### config.mk
export PLATFORM = ihp-sg13g2
export DESIGN_NAME = mips_alu_exec
export DESIGN_NICKNAME = d
export VERILOG_FILES = /design/src/rtl/mips_alu_exec_pkg.sv /design/src/rtl/mips_alu_exec_muldiv_iter.sv /design/src/rtl/mips_alu_exec.sv
export SDC_FILE = /design/constraint.sdc
export NUM_CORES = 1
export LEC_CHECK = 0
export BUFFER_PORTS_ARGS = -buffer_cell sg13g2_buf_2
export CAP_MARGIN = 20
export CORE_AREA = 20 20 218 418
export DETAILED_ROUTE_END_ITERATION = 7
export DIE_AREA = 0 0 238 438
export GPL_ROUTABILITY_DRIVEN = 0
export PLACE_DENSITY = 0.73
export SETUP_SLACK_MARGIN = 0.3
export SLEW_MARGIN = 20
export SYNTH_ARGS = -nofsm -noshare
export SYNTH_HDL_FRONTEND = slang
export SYNTH_SLANG_ARGS = --single-unit
### constraint.sdc
create_clock -name clk -period 5.6 [get_ports clk]
set_clock_uncertainty 0.05 [all_clocks]
set_input_delay 0.28 -clock clk [delete_from_list [all_inputs] [get_ports clk]]
set_output_delay 0.28 -clock clk [all_outputs]
set_load 0.005 [all_outputs]
### src/rtl/mips_alu_exec_pkg.sv
// Shared ALU select codes and the multiply/divide sequencer state type.
package mips_alu_exec_pkg;

  localparam logic [3:0] ALU_AND      = 4'd0;
  localparam logic [3:0] ALU_OR       = 4'd1;
  localparam logic [3:0] ALU_ADD      = 4'd2;
  localparam logic [3:0] ALU_MULT     = 4'd3;
  localparam logic [3:0] ALU_DIV      = 4'd4;
  localparam logic [3:0] ALU_LUI      = 4'd5;
  localparam logic [3:0] ALU_SUB      = 4'd6;
  localparam logic [3:0] ALU_SLT      = 4'd7;
  localparam logic [3:0] ALU_UNMAPPED = 4'd8;

  typedef enum logic [1:0] {
    ST_IDLE = 2'd0,
    ST_MUL  = 2'd1,
    ST_DIV  = 2'd2,
    ST_FIN  = 2'd3
  } md_state_t;

endpackage

### src/rtl/mips_alu_exec_muldiv_iter.sv
// Iterative signed multiply (shift-add) and restoring divide on operand magnitudes,
// with the sign correction applied in FIN.
//
// state | meaning
// IDLE  | waiting for a MULT/DIV issue
// MUL   | one shift-add step per cycle, WIDTH steps
// DIV   | one restoring-divide step per cycle, WIDTH steps
// FIN   | sign-corrected hi/lo presented; top loads them on leaving FIN
module mips_muldiv_iter
  import mips_alu_exec_pkg::*;
#(
  parameter int WIDTH = 32
) (
  input  logic             clk,
  input  logic             rst_n,
  input  logic             start_mul,
  input  logic             start_div,
  input  logic [WIDTH-1:0] op_a,
  input  logic [WIDTH-1:0] op_b,
  output logic             busy,
  output logic             fin,
  output logic [WIDTH-1:0] hi_res,
  output logic [WIDTH-1:0] lo_res
);

  localparam int CW = $clog2(WIDTH);

  md_state_t        state, state_nxt;
  logic [CW-1:0]    cnt;
  logic [2*WIDTH-1:0] acc;
  logic [WIDTH-1:0] mag_m;
  logic [WIDTH-1:0] a_save;
  logic             is_div;
  logic             neg_res;
  logic             neg_rem;
  logic             div0;

  logic [WIDTH-1:0] mag_a, mag_b;
  logic [WIDTH:0]   mul_sum;
  logic [WIDTH:0]   div_shift;
  logic [WIDTH:0]   div_diff;
  logic             div_ge;
  logic [WIDTH-1:0] div_rem;
  logic [2*WIDTH-1:0] prod_fix;
  logic [WIDTH-1:0] quo_fix, rem_fix;

  assign mag_a = op_a[WIDTH-1] ? -op_a : op_a;
  assign mag_b = op_b[WIDTH-1] ? -op_b : op_b;

  // acc holds {partial product, multiplier} for MUL and {remainder, quotient} for DIV
  assign mul_sum   = {1'b0, acc[2*WIDTH-1:WIDTH]} + (acc[0] ? {1'b0, mag_m} : {(WIDTH+1){1'b0}});
  assign div_shift = {acc[2*WIDTH-1:WIDTH], acc[WIDTH-1]};
  assign div_ge    = div_shift >= {1'b0, mag_m};
  assign div_diff  = div_shift - {1'b0, mag_m};
  assign div_rem   = div_ge ? div_diff[WIDTH-1:0] : div_shift[WIDTH-1:0];

  always_ff @(posedge clk or negedge rst_n) begin
    if (!rst_n) state <= ST_IDLE;
    else        state <= state_nxt;
  end

  always_comb begin
    state_nxt = state;
    case (state)
      ST_IDLE: begin
        if (start_mul)      state_nxt = ST_MUL;
        else if (start_div) state_nxt = ST_DIV;
      end
      ST_MUL, ST_DIV: if (cnt == '0) state_nxt = ST_FIN;
      ST_FIN:  state_nxt = ST_IDLE;
      default: state_nxt = ST_IDLE;
    endcase
  end

  always_ff @(posedge clk or negedge rst_n) begin
    if (!rst_n) begin
      cnt     <= '0;
      acc     <= '0;
      mag_m   <= '0;
      a_save  <= '0;
      is_div  <= 1'b0;
      neg_res <= 1'b0;
      neg_rem <= 1'b0;
      div0    <= 1'b0;
    end else begin
      case (state)
        ST_IDLE: begin
          if (start_mul || start_div) begin
            cnt     <= CW'(WIDTH-1);
            is_div  <= ~start_mul;
            neg_res <= op_a[WIDTH-1] ^ op_b[WIDTH-1];
            neg_rem <= op_a[WIDTH-1];
            div0    <= ~start_mul && (op_b == '0);
            a_save  <= op_a;
            if (start_mul) begin
              mag_m <= mag_a;
              acc   <= {{WIDTH{1'b0}}, mag_b};
            end else begin
              mag_m <= mag_b;
              acc   <= {{WIDTH{1'b0}}, mag_a};
            end
          end
        end
        ST_MUL: begin
          acc <= {mul_sum, acc[WIDTH-1:1]};
          if (cnt != '0) cnt <= cnt - 1'b1;
        end
        ST_DIV: begin
          acc <= {div_rem, acc[WIDTH-2:0], div_ge};
          if (cnt != '0) cnt <= cnt - 1'b1;
        end
        default: ;
      endcase
    end
  end

  assign prod_fix = neg_res ? -acc : acc;
  assign quo_fix  = neg_res ? -acc[WIDTH-1:0] : acc[WIDTH-1:0];
  assign rem_fix  = neg_rem ? -acc[2*WIDTH-1:WIDTH] : acc[2*WIDTH-1:WIDTH];

  always_comb begin
    busy   = (state != ST_IDLE);
    fin    = (state == ST_FIN);
    hi_res = prod_fix[2*WIDTH-1:WIDTH];
    lo_res = prod_fix[WIDTH-1:0];
    if (is_div) begin
      if (div0) begin
        hi_res = a_save;
        lo_res = '1;
      end else begin
        hi_res = rem_fix;
        lo_res = quo_fix;
      end
    end
  end

endmodule

### src/rtl/mips_alu_exec.sv
// Execute-stage ALU: single-cycle logic/arith ops plus an iterative MULT/DIV unit
// behind a start/busy/done handshake.
module mips_alu_exec
  import mips_alu_exec_pkg::*;
#(
  parameter int WIDTH = 32
) (
  input  logic             clk,
  input  logic             rst_n,
  input  logic             start,
  input  logic [3:0]       alu_sel,
  input  logic [WIDTH-1:0] op_a,
  input  logic [WIDTH-1:0] op_b,
  output logic [WIDTH-1:0] result,
  output logic             zero,
  output logic [WIDTH-1:0] hi,
  output logic [WIDTH-1:0] lo,
  output logic             busy,
  output logic             done
);

  logic             issue;
  logic             start_mul, start_div, start_simple;
  logic             md_fin;
  logic [WIDTH-1:0] md_hi, md_lo;
  logic [WIDTH-1:0] simple_res;

  assign issue        = start & ~busy;
  assign start_mul    = issue && (alu_sel == ALU_MULT);
  assign start_div    = issue && (alu_sel == ALU_DIV);
  assign start_simple = issue && !start_mul && !start_div;

  mips_muldiv_iter #(.WIDTH(WIDTH)) u_muldiv (
    .clk       (clk),
    .rst_n     (rst_n),
    .start_mul (start_mul),
    .start_div (start_div),
    .op_a      (op_a),
    .op_b      (op_b),
    .busy      (busy),
    .fin       (md_fin),
    .hi_res    (md_hi),
    .lo_res    (md_lo)
  );

  always_comb begin
    simple_res = '0;
    if (alu_sel < ALU_UNMAPPED) begin
      case (alu_sel)
        ALU_AND: simple_res = op_a & op_b;
        ALU_OR:  simple_res = op_a | op_b;
        ALU_ADD: simple_res = op_a + op_b;
        ALU_SUB: simple_res = op_a - op_b;
        ALU_LUI: simple_res = op_b << 16;
        ALU_SLT: simple_res = {{(WIDTH-1){1'b0}}, ($signed(op_a) < $signed(op_b))};
        default: simple_res = '0;
      endcase
    end
  end

  // hi/lo only move on MULT/DIV completion; simple ops touch result/zero only
  always_ff @(posedge clk or negedge rst_n) begin
    if (!rst_n) begin
      result <= '0;
      zero   <= 1'b1;
      hi     <= '0;
      lo     <= '0;
      done   <= 1'b0;
    end else if (md_fin) begin
      hi     <= md_hi;
      lo     <= md_lo;
      result <= md_lo;
      zero   <= (md_lo == '0);
      done   <= 1'b1;
    end else if (start_simple) begin
      result <= simple_res;
      zero   <= (simple_res == '0);
      done   <= 1'b1;
    end else begin
      done   <= 1'b0;
    end
  end

endmodule

After elaboration in Yosys (flattened, before gate mapping)
Index checks and enable logic that the tools add are counted.

Bitwise gates (word level): 6. $add $sub $neg: 10. Mux-type cells: 30. Divide/modulo/power cells: 0. Shift operators: 0. Order comparisons: 3. Multiply operators: 0. Reduce and logical (&&, ||, !) cells: 24. Equal/unequal tests: 14.

Operators by type and width (number): two-way mux 32 bit (15); one-hot mux 32 bit (6 select lines) (1); one-hot mux 64 bit (3 select lines) (1); two-way mux 64 bit (2); negator 32 bit (4); zero test 32 bit (3); negator 64 bit (1); subtractor 32 bit (2); adder 32 x 32 -> 33 bit (1); >= comparator 33 x 32 -> 1 bit (1); adder 32 bit (1); bitwise AND 32 bit (1); < comparator 32 bit (1); bitwise OR 32 bit (1); == test 4 x 3 -> 1 bit (second input constant) (4); two-way mux 5 bit (2); one-hot mux 5 bit (2 select lines) (1); == test 4 x 2 -> 1 bit (second input constant) (2); two-way mux 2 bit (3); inequality test 2 x 1 -> 1 bit (second input constant) (3); one-hot mux 2 bit (3 select lines) (1); AND reduction 2 bit (3); nonzero test 2 bit (3); logical AND 1 bit (5); other kinds (19) (25).

RAM bits: 0. Bits in latches: 0. Memories kept: 0. Logic and storage cells: 101. Register bits after elaboration: 237. Output and inout port bits: 99. Bits in read-only memories: 0.

Depth between registers and ports, before layout
Gate-level depths: netlist (run 1).

Depth in word-level cells: 9. Gate-level depth with buffers: 24. Mapped depth without buffers: 16.

Modules after synthesis
From an unflattened synthesis (run 1), not the netlist that was laid out.

Cells, all modules: 3706. Area total of the unflattened synthesis: 44689.8 um2.

Modules (own cells, without submodules): mips_muldiv_iter (area an instance 27878.8 um2, times used 1, cells an instance 2368); mips_alu_exec (area an instance 16811.0 um2, times used 1, cells an instance 1338).

Least setup slack after synthesis (run 1)
OpenSTA, ideal clock, no wires.

Path type: input to register. Start point: input op_a[0]. End point: register zero. Cell stages on the path: 22. Arrival: 2.659 ns. Required time: 5.414 ns. Library setup time: 0.136 ns. Path slack: 2.756 ns. Buffers on the path: 6. Path through: buf_8 > nand2b_2 > a221oi_1 > or3_1 > a21o_2 > buf_8 > a22oi_1 > buf_4 > o21ai_1 > buf_4 > a21oi_1 > o21ai_1 > a221oi_1 > or4_1 > buf_1 > and4_1 > buf_4 > o21ai_1 > a22oi_1 > nor4_2 > and4_1 > a221oi_1.

Longest elaborated chain between the ends: 6. Elaborated cells between the ends (all ways): 10. Those cells by class: add/sub (2); order compare (1); mux (4); bitwise (2); reduce/logical (1).

RTL lines: start, declared (RTL line mips_alu_exec.sv:12) `input logic [WIDTH-1:0] op_a,`; subtractor 32 bit, or another cell as far along (RTL line mips_alu_exec.sv:53) `ALU_SUB: simple_res = op_a - op_b;`; one-hot mux 32 bit (6 select lines) * (RTL line mips_alu_exec.sv:49) `case (alu_sel)`; two-way mux 32 bit * (RTL line mips_alu_exec.sv:48) `if (alu_sel < ALU_UNMAPPED) begin`; zero test 32 bit * (RTL line mips_alu_exec.sv:77) `zero <= (simple_res == '0);`; two-way mux 1 bit * (RTL line mips_alu_exec.sv:75) `end else if (start_simple) begin`; two-way mux 1 bit * (RTL line mips_alu_exec.sv:69) `end else if (md_fin) begin`; end signal, assigned (RTL line mips_alu_exec.sv:73) `zero <= (md_lo == '0);`; end signal, assigned (RTL line mips_alu_exec.sv:77); end, declared (RTL line mips_alu_exec.sv:15) `output logic zero,`.

Every way passes the cells marked *; elsewhere a longest branch is shown, timed or not. The select of a mux whose other input is x is not followed. A chain may end at the register's enable or synchronous reset.

Final worst setup path (run 1)
Start point: register u_muldiv.acc[0]. End point: register hi[4].

Longest elaborated chain between the ends: 3.

RTL lines: start, declared (RTL line mips_alu_exec_muldiv_iter.sv:30) `logic [2*WIDTH-1:0] acc;`; start signal, assigned (RTL line mips_alu_exec_muldiv_iter.sv:97) `acc <= {{WIDTH{1'b0}}, mag_b};`; start signal, assigned (RTL line mips_alu_exec_muldiv_iter.sv:100) `acc <= {{WIDTH{1'b0}}, mag_a};`; start signal, assigned (RTL line mips_alu_exec_muldiv_iter.sv:105) `acc <= {mul_sum, acc[WIDTH-1:1]};`; negator 64 bit (RTL line mips_alu_exec_muldiv_iter.sv:117) `assign prod_fix = neg_res ? -acc : acc;`; two-way mux 64 bit (RTL line mips_alu_exec_muldiv_iter.sv:117); two-way mux 32 bit (RTL line mips_alu_exec_muldiv_iter.sv:126) `if (is_div) begin`; end signal, assigned (RTL line mips_alu_exec.sv:70) `hi <= md_hi;`; end, declared (RTL line mips_alu_exec.sv:16) `output logic [WIDTH-1:0] hi,`.

No other way between the ends.

==> results.sh, run 1 <==
export IMPL_status="completed"
export IMPL_finalCoreUtilization=0.574
export IMPL_p_switching_mw=4.44
export IMPL_start_util=0.546
export IMPL_final_area_mm2=0.0447
export IMPL_post_route_period_util=0.764
export IMPL_yosys_warnings=1
export IMPL_ant_nets=0
export IMPL_syn_nets=3503
export IMPL_dp_cells=3515
export IMPL_viasPerCell=7.71
export IMPL_power_density_mw_per_mm2=242
export IMPL_r2r_cells=17
export IMPL_ys_seq_area_frac=0.272
export IMPL_hold_end="u_muldiv.a_save[29]"
export IMPL_pwr_share_comb=0.497
export IMPL_seq_power_share=0.353
export IMPL_cts_setup_buffers=0
export IMPL_ir_drop_mv=5.86
export IMPL_max_cap_violations=0
export IMPL_clock_root_buffer="buf_16"
export IMPL_post_route_min_period_ns=4.28
export IMPL_drive_above_1_share=0.0714
export IMPL_fanout_violations=0
export IMPL_synthFlopType="dfrbpq_1"
export IMPL_r2r_end="hi[4]"
export IMPL_dpl_cell_area_mm2=0.0428
export IMPL_synth_cell_types=39
export IMPL_worstPathMaxFanout=8
export IMPL_cts_tree="done"
export IMPL_grt_pass1_wl_um=192000
export IMPL_vias=27400
export IMPL_setup_tns_ns=0
export IMPL_cts_max_level=3
export IMPL_num_rows=104
export IMPL_pwr_share_clk=0.150
export IMPL_nNetsFinal=3627
export IMPL_grt_use_total=0.165
export IMPL_fp_dieH_um=438
export IMPL_core_mm2=0.0777
export IMPL_r2r_start="u_muldiv.acc[0]"
export IMPL_drc=0
export IMPL_cts_buffer_depth=3
export IMPL_hold_path_class="in2reg"
export IMPL_grt_ovfl_total=0
export IMPL_yosysTopAreaCell="dfrbpq_1"
export IMPL_maxSlewViolCount=0
export IMPL_worstSetupStartpointType="flop"
export IMPL_holdBufCountCts=0
export IMPL_switching_share=0.411
export IMPL_wl_per_cell_um=37.8
export IMPL_critPathKind="reg2reg"
export IMPL_die_area_mm2=0.104
export IMPL_wl_metal3_um=42400
export IMPL_synth_avg_cell_area_um2=12.4
export IMPL_wl_metal4_um=32000
export IMPL_cts_resized_gates=0
export IMPL_p_leak_nw=2280
export IMPL_area_growth_pct=5.11
export IMPL_worstPathRequired_ns=5.69
export IMPL_internal_power_mw=6.37
export IMPL_cts_buffers=39
export IMPL_arrival_ns=4.37
export IMPL_hpwl_um=114000
export IMPL_final_cell_mix="o21ai_1, nand2_1, buf_1"
export IMPL_hold_depth=2
export IMPL_grt_pass1_vias=24100
export IMPL_wl_um=134000
export IMPL_critPathCaptureType="flop"
export IMPL_drtIter0Drc=3282
export IMPL_clkTransAtPathRegs_ns=0.02
export IMPL_synth_area_leaders="dfrbpq_1, o21ai_1, xnor2_1"
export IMPL_clk_latency_ns=0.27
export IMPL_ff2ff_setup_slack_ns=1.32
export IMPL_die_x_um=238
export IMPL_tapCellCount=0
export IMPL_final_hold_viol_count=0
export IMPL_netlist_area_leader_share=0.272
export IMPL_hold_start="op_a[29]"
export IMPL_portBuffers=169
export IMPL_grt_max_degree=9
export IMPL_fin_cells=3558
export IMPL_worstMarginPinSlew_ns=0.762
export IMPL_setup_violations=0
export IMPL_clock_sinks=236
export IMPL_synth_area_mm2=0.0425
export IMPL_io_pins=170
export IMPL_synth_seq_cells=236
export IMPL_syn_inst=3432
export IMPL_timing_fmax_ghz=0.234
export IMPL_drtPass1Iterations=5
export IMPL_relSlewSlack=0.696
export IMPL_final_common_cell="o21ai_1"
export IMPL_drt_metal2_wl_um=59800
export IMPL_antenna_found_initial=2
export IMPL_grt_setup_unrepaired="no"
[worst max-delay path, stage by stage (launching register included)]
cell      delay (ns)
dfrbpq_1        0.24
or4_1           0.29
nor4_2          0.23
nand4_1         0.24
or4_1           0.27
or4_1           0.24
nor3_2          0.16
nor2b_2         0.16
nor2b_2         0.15
nand4_1         0.34
nor3_2          0.19
nand2_2         0.14
buf_1           0.19
buf_1           0.23
o21ai_1         0.22
nand2_1         0.12
a221oi_1        0.48
mux2_1          0.20
[Yosys cell counts, drive strengths merged (48+ instances only)]
cell type  number
o21ai         437
buf           436
nand2         408
nor2          278
a21oi         237
dfrbpq        236
xnor2         235
a22oi         152
inv           149
nand2b        121
a221oi        102
a21o           89
nand3          84
nor3           74
xor2           54
nor2b          50
mux2           48
[kinds of logic (layout without fill, tap and decap cells)]
kind of cell	Yosys count	after routing	share of synthesized area
compound gates	1017	1017	0.245
xor+xnor	289	289	0.0987
buf+inv	585	710	0.108
flops	236	236	0.272
mux	48	48	0.0205
other cells	0	1	0
simple gates	1257	1257	0.256
[worst max-delay path by stage]
stage	start	endpoint	slack (ns)	cells past startpoint
2_1_floorplan	op_a[0]	zero	2.76	22
3_3_place_gp	u_muldiv.acc[0]	hi[4]	1.51	17
3_5_place_dp	u_muldiv.acc[0]	hi[4]	1.43	17
4_1_cts	u_muldiv.acc[0]	hi[4]	1.46	17
5_1_grt	u_muldiv.acc[0]	hi[4]	1.18	17
6_report	u_muldiv.acc[0]	hi[4]	1.32	17
[power by group through the flow]
stage	registers, mW	logic, mW	clock network, mW
after CTS	3.81	5.27	1.62
final	3.82	5.38	1.62
after global placement	3.80	5.13	0
after global routing	3.88	5.81	1.68
after detailed placement	3.82	5.24	0
after floorplan	3.49	3.88	0
[registers in the layout, indices dropped and copies added (netlist names), 2 cells and up]
signal and count:
lo 32, u_muldiv.cnt 5, u_muldiv.a_save 31, u_muldiv.state 2, u_muldiv.mag_m 32, hi 32
result 32, u_muldiv.acc 64
[layout make-up]
type,count,area (um2)
Clock buffer,41,1860
Antenna cell,1,5.44
Sequential cell,236,11600
Clock inverter,1,10.9
Inverter,149,822
Timing Repair Buffer,519,4080
Fill cell,4485,33100
Multi-Input combinational cell,2611,26300
[per-stage QoR]
stage / setup WS, ns / hold WS [ns] / power (mW)
after floorplan: 2.76 / 0.213 / 7.37
after global placement: 1.51 / 0.223 / 8.93
after detailed placement: 1.43 / 0.225 / 9.06
after CTS: 1.46 / 0.135 / 10.7
after global routing: 1.18 / 0.129 / 11.4
final: 1.32 / 0.197 / 10.8
[routing by layer]
metal   GRT usage  up-vias  share of wire
Metal5          0        -         0.0020
Metal2      0.434    12700           0.44
Metal3      0.174     2517           0.32
Metal4     0.0959       68           0.24
Metal1          -    12200              -
Power figures use the tool's default switching activity.
==> inputs of run 2 (changes only) <==
--- a/config.mk
+++ b/config.mk
@@ -11,7 +11,7 @@
 export DETAILED_ROUTE_END_ITERATION = 7
 export DIE_AREA = 0 0 238 438
 export GPL_ROUTABILITY_DRIVEN = 0
-export PLACE_DENSITY = 0.73
+export PLACE_DENSITY = 0.76
 export SETUP_SLACK_MARGIN = 0.3
 export SLEW_MARGIN = 20
 export SYNTH_ARGS = -nofsm -noshare
==> constraint.sdc (replaced) <==
create_clock -name clk -period 3.6 [get_ports clk]
set_clock_uncertainty 0.05 [all_clocks]
set_input_delay 0.18 -clock clk [delete_from_list [all_inputs] [get_ports clk]]
set_output_delay 0.18 -clock clk [all_outputs]
set_load 0.005 [all_outputs]
==> results.sh, run 2 (same netlist as run 1, synthesis figures left out) <==
export IMPL_status="completed"
export IMPL_internal_power_mw=10.1
export IMPL_core_mm2=0.0777
export IMPL_cts_max_level=3
export IMPL_top_usage_layer="Metal2"
export IMPL_vias=28000
export IMPL_grt_ovfl_total=0
export IMPL_ir_drop_mv=14.8
export IMPL_hold_end="u_muldiv.a_save[25]"
export IMPL_clkTransAtPathRegs_ns=0.02
export IMPL_wl_um=134000
export IMPL_hold_path_class="in2reg"
export IMPL_antenna_found_initial=0
export IMPL_timing_fmax_ghz=0.304
export IMPL_grt_pass1_vias=24300
export IMPL_largest_register="u_muldiv.acc"
export IMPL_r2r_end="hi[17]"
export IMPL_post_route_period_util=0.912
export IMPL_r2r_start="u_muldiv.acc[0]"
export IMPL_pwr_share_clk=0.148
export IMPL_grt_pass1_wl_um=192000
export IMPL_portBuffers=169
export IMPL_final_area_mm2=0.0453
export IMPL_relSlewSlack=0.722
export IMPL_post_route_min_period_ns=3.28
export IMPL_io_pins=170
export IMPL_clock_root_buffer="buf_16"
export IMPL_wl_metal3_um=41100
export IMPL_p_leak_nw=2260
export IMPL_area_growth_pct=6.65
export IMPL_start_util=0.546
export IMPL_tapCellCount=0
export IMPL_clk_latency_ns=0.27
export IMPL_p_switching_mw=6.91
export IMPL_finalCoreUtilization=0.583
export IMPL_critPathKind="in2reg"
export IMPL_use_metal4=0.0860
export IMPL_holdBufCountCts=0
export IMPL_drt_metal2_wl_um=60900
export IMPL_seq_power_share=0.353
export IMPL_setup_violations=0
export IMPL_cts_buffers=39
export IMPL_largest_reg_flops=64
export IMPL_hpwl_um=113000
export IMPL_grt_setup_unrepaired="yes"
export IMPL_fillerInstances=4406
export IMPL_max_cap_violations=0
export IMPL_wl_metal4_um=31700
export IMPL_dpl_cell_area_mm2=0.0432
export IMPL_final_cell_mix="o21ai_1, nand2_1, buf_1"
export IMPL_fanout_violations=0
export IMPL_die_area_mm2=0.104
export IMPL_setup_tns_ns=0
export IMPL_fp_dieH_um=438
export IMPL_hold_start="op_a[25]"
export IMPL_grt_max_degree=9
export IMPL_r2r_cells=17
export IMPL_switching_share=0.406
export IMPL_wl_per_cell_um=36.9
export IMPL_startpoint="op_a[16]"
export IMPL_drc=0
export IMPL_power_density_mw_per_mm2=375
export IMPL_final_common_cell="o21ai_1"
export IMPL_worstSetupStartpointType="input port"
export IMPL_arrival_ns=3.36
export IMPL_clock_sinks=236
export IMPL_worstPathRequired_ns=3.68
export IMPL_critPathCaptureType="flop"
export IMPL_use_metal2=0.446
export IMPL_worstMarginPinSlew_ns=0.698
export IMPL_cts_tree="done"
export IMPL_viasPerCell=7.72
export IMPL_ant_nets=0
export IMPL_ff2ff_setup_slack_ns=0.42
export IMPL_p_total_mw=17.0
export IMPL_hold_depth=2
export IMPL_die_x_um=238
export IMPL_nNetsFinal=3699
export IMPL_num_antenna_cells=0
export IMPL_grt_use_metal3=0.167
export IMPL_cts_buffer_depth=3
export IMPL_worstPathMaxFanout=6
export IMPL_pwr_share_comb=0.498
export IMPL_final_hold_viol_count=0
export IMPL_drtPass1Iterations=5
export IMPL_grt_use_total=0.164
export IMPL_drive_above_1_share=0.0772
export IMPL_num_rows=104
export IMPL_drtIter0Drc=3464
export IMPL_maxSlewViolCount=0
-- run 2: cell types whose count changed in the layout (fill, tap and decap cells not counted) --
cell,previous run,this run
buf_1,349,399
buf_2,170,187
buf_8,0,5
nor4_1,21,19
nor4_2,13,15
antennanp,1,0
dfrbpq_1,236,235
dfrbpq_2,0,1
nor2b_1,48,47
nor2b_2,2,3
-- run 2: what timing repair did --
action | in CTS | in global routing
setup buffers | 3 | 22
setup endpoints to repair | 14 | 62
gates resized for setup | 1 | 8
pin swaps | 1 | 17
-- run 2: layer usage --
metal	up-vias	part of all wire
Metal4	49	0.24
Metal5	-	0.0016
Metal2	13000	0.45
Metal3	2692	0.31
Metal1	12300	-
-- run 2: worst max path at each step --
stage                       end  cells past startpoint
2_1_floorplan            hi[10]                     22
3_5_place_dp               zero                     17
3_3_place_gp               zero                     17
5_1_grt        u_muldiv.acc[38]                     21
4_1_cts        u_muldiv.acc[39]                     21
6_report                   zero                     17
-- run 2: critical path: stages --
cell and delay [ns]:
buf_2 0.09, buf_1 0.19, nand2_1 0.12, a221oi_1 0.39
nand3_1 0.24, nor3_1 0.14, a22oi_1 0.16, nand2_1 0.08
xor2_1 0.11, a221oi_1 0.27, o21ai_1 0.10, nor3_1 0.34
nand4_1 0.17, nor4_1 0.30, and4_1 0.24, and4_1 0.17
a221oi_1 0.07
-- run 2: layout make-up --
class,count,area (um2),area share
inverter,149,822,0.0181
timing repair buffer,591,4710,0.104
clock buffer,41,1860,0.0410
sequential,236,11600,0.255
multi-input combinational,2611,26300,0.581
clock inverter,1,10.9,0.000240
-- run 2: metrics by stage --
step	std cells	hold slack [ns]	setup slack (ns)
after floorplan	3432	0.213	0.789
after global placement	3562	0.226	0.204
after detailed placement	3562	0.227	0.190
after CTS	3607	0.0400	0.305
after global routing	3629	0.0298	0.245
final	3629	0.111	0.315
-- run 2: power by group through the flow --
stage               sequential [mW]  combinational [mW]  clock (mW)
finish                         6.01                8.47        2.52
global placement               5.98                8.00           0
floorplan                      5.42                6.04           0
detailed placement             6.02                8.20           0
CTS                            6.00                8.26        2.51
global route                   6.11                9.14        2.61
==> inputs of run 3 (changes only) <==
--- a/config.mk
+++ b/config.mk
@@ -7,9 +7,9 @@
 export LEC_CHECK = 0
 export BUFFER_PORTS_ARGS = -buffer_cell sg13g2_buf_2
 export CAP_MARGIN = 20
-export CORE_AREA = 20 20 218 418
+export CORE_AREA = 20 20 286 316
 export DETAILED_ROUTE_END_ITERATION = 7
-export DIE_AREA = 0 0 238 438
+export DIE_AREA = 0 0 306 336
 export GPL_ROUTABILITY_DRIVEN = 0
 export PLACE_DENSITY = 0.76
 export SETUP_SLACK_MARGIN = 0.3
==> results.sh, run 3 (same netlist as run 1, synthesis figures left out) <==
export IMPL_clk_latency_ns=0.27
export IMPL_tapCellCount=0
export IMPL_hold_path_class="in2reg"
export IMPL_worstPathMaxFanout=7
export IMPL_worstPathRequired_ns=3.69
export IMPL_drtIter0Drc=2855
export IMPL_wl_per_cell_um=34.7
export IMPL_setup_tns_ns=0
export IMPL_core_mm2=0.0773
export IMPL_die_area_mm2=0.103
export IMPL_setup_violations=0
export IMPL_final_common_cell="o21ai_1"
export IMPL_p_total_mw=16.6
export IMPL_maxSlewViolCount=0
export IMPL_die_x_um=306
export IMPL_drtPass1Iterations=5
export IMPL_largest_reg_flops=64
export IMPL_fanout_violations=0
export IMPL_vias=27100
export IMPL_arrival_ns=3.28
export IMPL_critPathKind="reg2reg"
export IMPL_timing_fmax_ghz=0.314
export IMPL_clock_sinks=236
export IMPL_cts_max_level=3
export IMPL_grt_pass1_vias=24400
export IMPL_post_route_period_util=0.884
export IMPL_viasPerCell=7.51
export IMPL_p_leak_nw=2250
export IMPL_num_antenna_cells=0
export IMPL_holdBufCountCts=0
export IMPL_critPathCaptureType="flop"
export IMPL_grt_ovfl_total=0
export IMPL_portBuffers=169
export IMPL_max_cap_violations=0
export IMPL_whs_ns=0.159
export IMPL_clkTransAtPathRegs_ns=0.03
export IMPL_worstSetupStartpointType="flop"
export IMPL_clock_root_buffer="buf_16"
export IMPL_place_ws_ns=0.225
export IMPL_fin_ws_ns=0.419
export IMPL_status="completed"
export IMPL_power_density_mw_per_mm2=368
export IMPL_ir_drop_mv=9.07
export IMPL_grt_pass1_wl_um=183000
export IMPL_ant_nets=0
export IMPL_largest_register="u_muldiv.acc"
export IMPL_area_growth_pct=5.98
export IMPL_cts_buffer_depth=3
export IMPL_antenna_found_initial=0
export IMPL_cts_buffers=39
export IMPL_num_rows=77
export IMPL_io_pins=170
export IMPL_hpwl_um=103000
export IMPL_final_cell_mix="o21ai_1, nand2_1, buf_1"
export IMPL_grt_max_degree=9
export IMPL_final_hold_viol_count=0
export IMPL_start_util=0.550
export IMPL_grt_use_total=0.153
export IMPL_grt_setup_unrepaired="no"
export IMPL_worstMarginPinSlew_ns=0.600
export IMPL_drc=0
export IMPL_relSlewSlack=0.761
export IMPL_fillerInstances=4333
export IMPL_cts_tree="done"
export IMPL_wl_um=125000
export IMPL_drive_above_1_share=0.0741
export IMPL_post_route_min_period_ns=3.18
export IMPL_fp_dieH_um=336
export IMPL_nNetsFinal=3673
==> run 3: final timing paths <==
path / start / to / slack (ns) / cells after the start
min in group asynchronous: rst_n / u_muldiv.mag_m[17] / 0.20 / 1
worst max register to register: u_muldiv.acc[0] / hi[29] / 0.42 / 18
worst min register to register: hi[24] / hi[24] / 0.23 / 2
worst min-delay path: op_a[7] / u_muldiv.a_save[7] / 0.16 / 2
worst max-delay path: u_muldiv.acc[0] / hi[29] / 0.42 / 18
max in group asynchronous: rst_n / hi[1] / 2.26 / 5
==> run 3: power breakdown <==
part | total (mW) | switching, mW | internal, mW
Combinational | 8.02 | 4.87 | 3.15
Sequential | 6.02 | 0.851 | 5.16
Clock | 2.53 | 0.863 | 1.66
==> run 3: timing repair <==
action / in CTS / in global routing
setup buffers: 0 / 21
endpoints found under the setup margin: 0 / 62
resized for setup: 0 / 5
==> run 3: critical path: stages, from the launching register on <==
cell      delay, ns
dfrbpq_1       0.24
or4_1          0.29
nor4_2         0.19
nand4_1        0.19
or4_1          0.25
or4_1          0.22
nor3_2         0.10
nor2b_2        0.14
nor2b_2        0.16
nand4_1        0.11
buf_2          0.12
nor3_2         0.13
nand2_2        0.14
buf_1          0.19
o21ai_1        0.18
a22oi_1        0.12
o21ai_1        0.12
a21o_1         0.10
o21ai_1        0.05
==> run 3: area by class of cell <==
| type | instances | area, um2 | area share |
|---|---|---|---|
| Clock inverter | 1 | 10.9 | 0.000242 |
| Timing Repair Buffer | 565 | 4450 | 0.0989 |
| Clock buffer | 41 | 1860 | 0.0413 |
| Inverter | 149 | 822 | 0.0183 |
| Multi-Input combinational cell | 2611 | 26300 | 0.585 |
| Sequential cell | 236 | 11600 | 0.257 |
==> run 3: metrics by stage <==
step	instance area, um2	utilization	std cells
global route	45000	0.583	3603
CTS	44800	0.580	3582
global placement	43000	0.556	3540
detailed placement	43000	0.556	3540
finish	45000	0.583	3603
floorplan	42500	-	3432
==> run 3: layer usage <==
layer / routed length, um / up-vias / GRT usage / part of all wire
Metal5: 606 / - / 0.0000666 / 0.0049
Metal4: 17800 / 89 / 0.0317 / 0.14
Metal3: 50800 / 2180 / 0.222 / 0.41
Metal2: 55700 / 12500 / 0.379 / 0.45
Metal1: - / 12200 / - / -
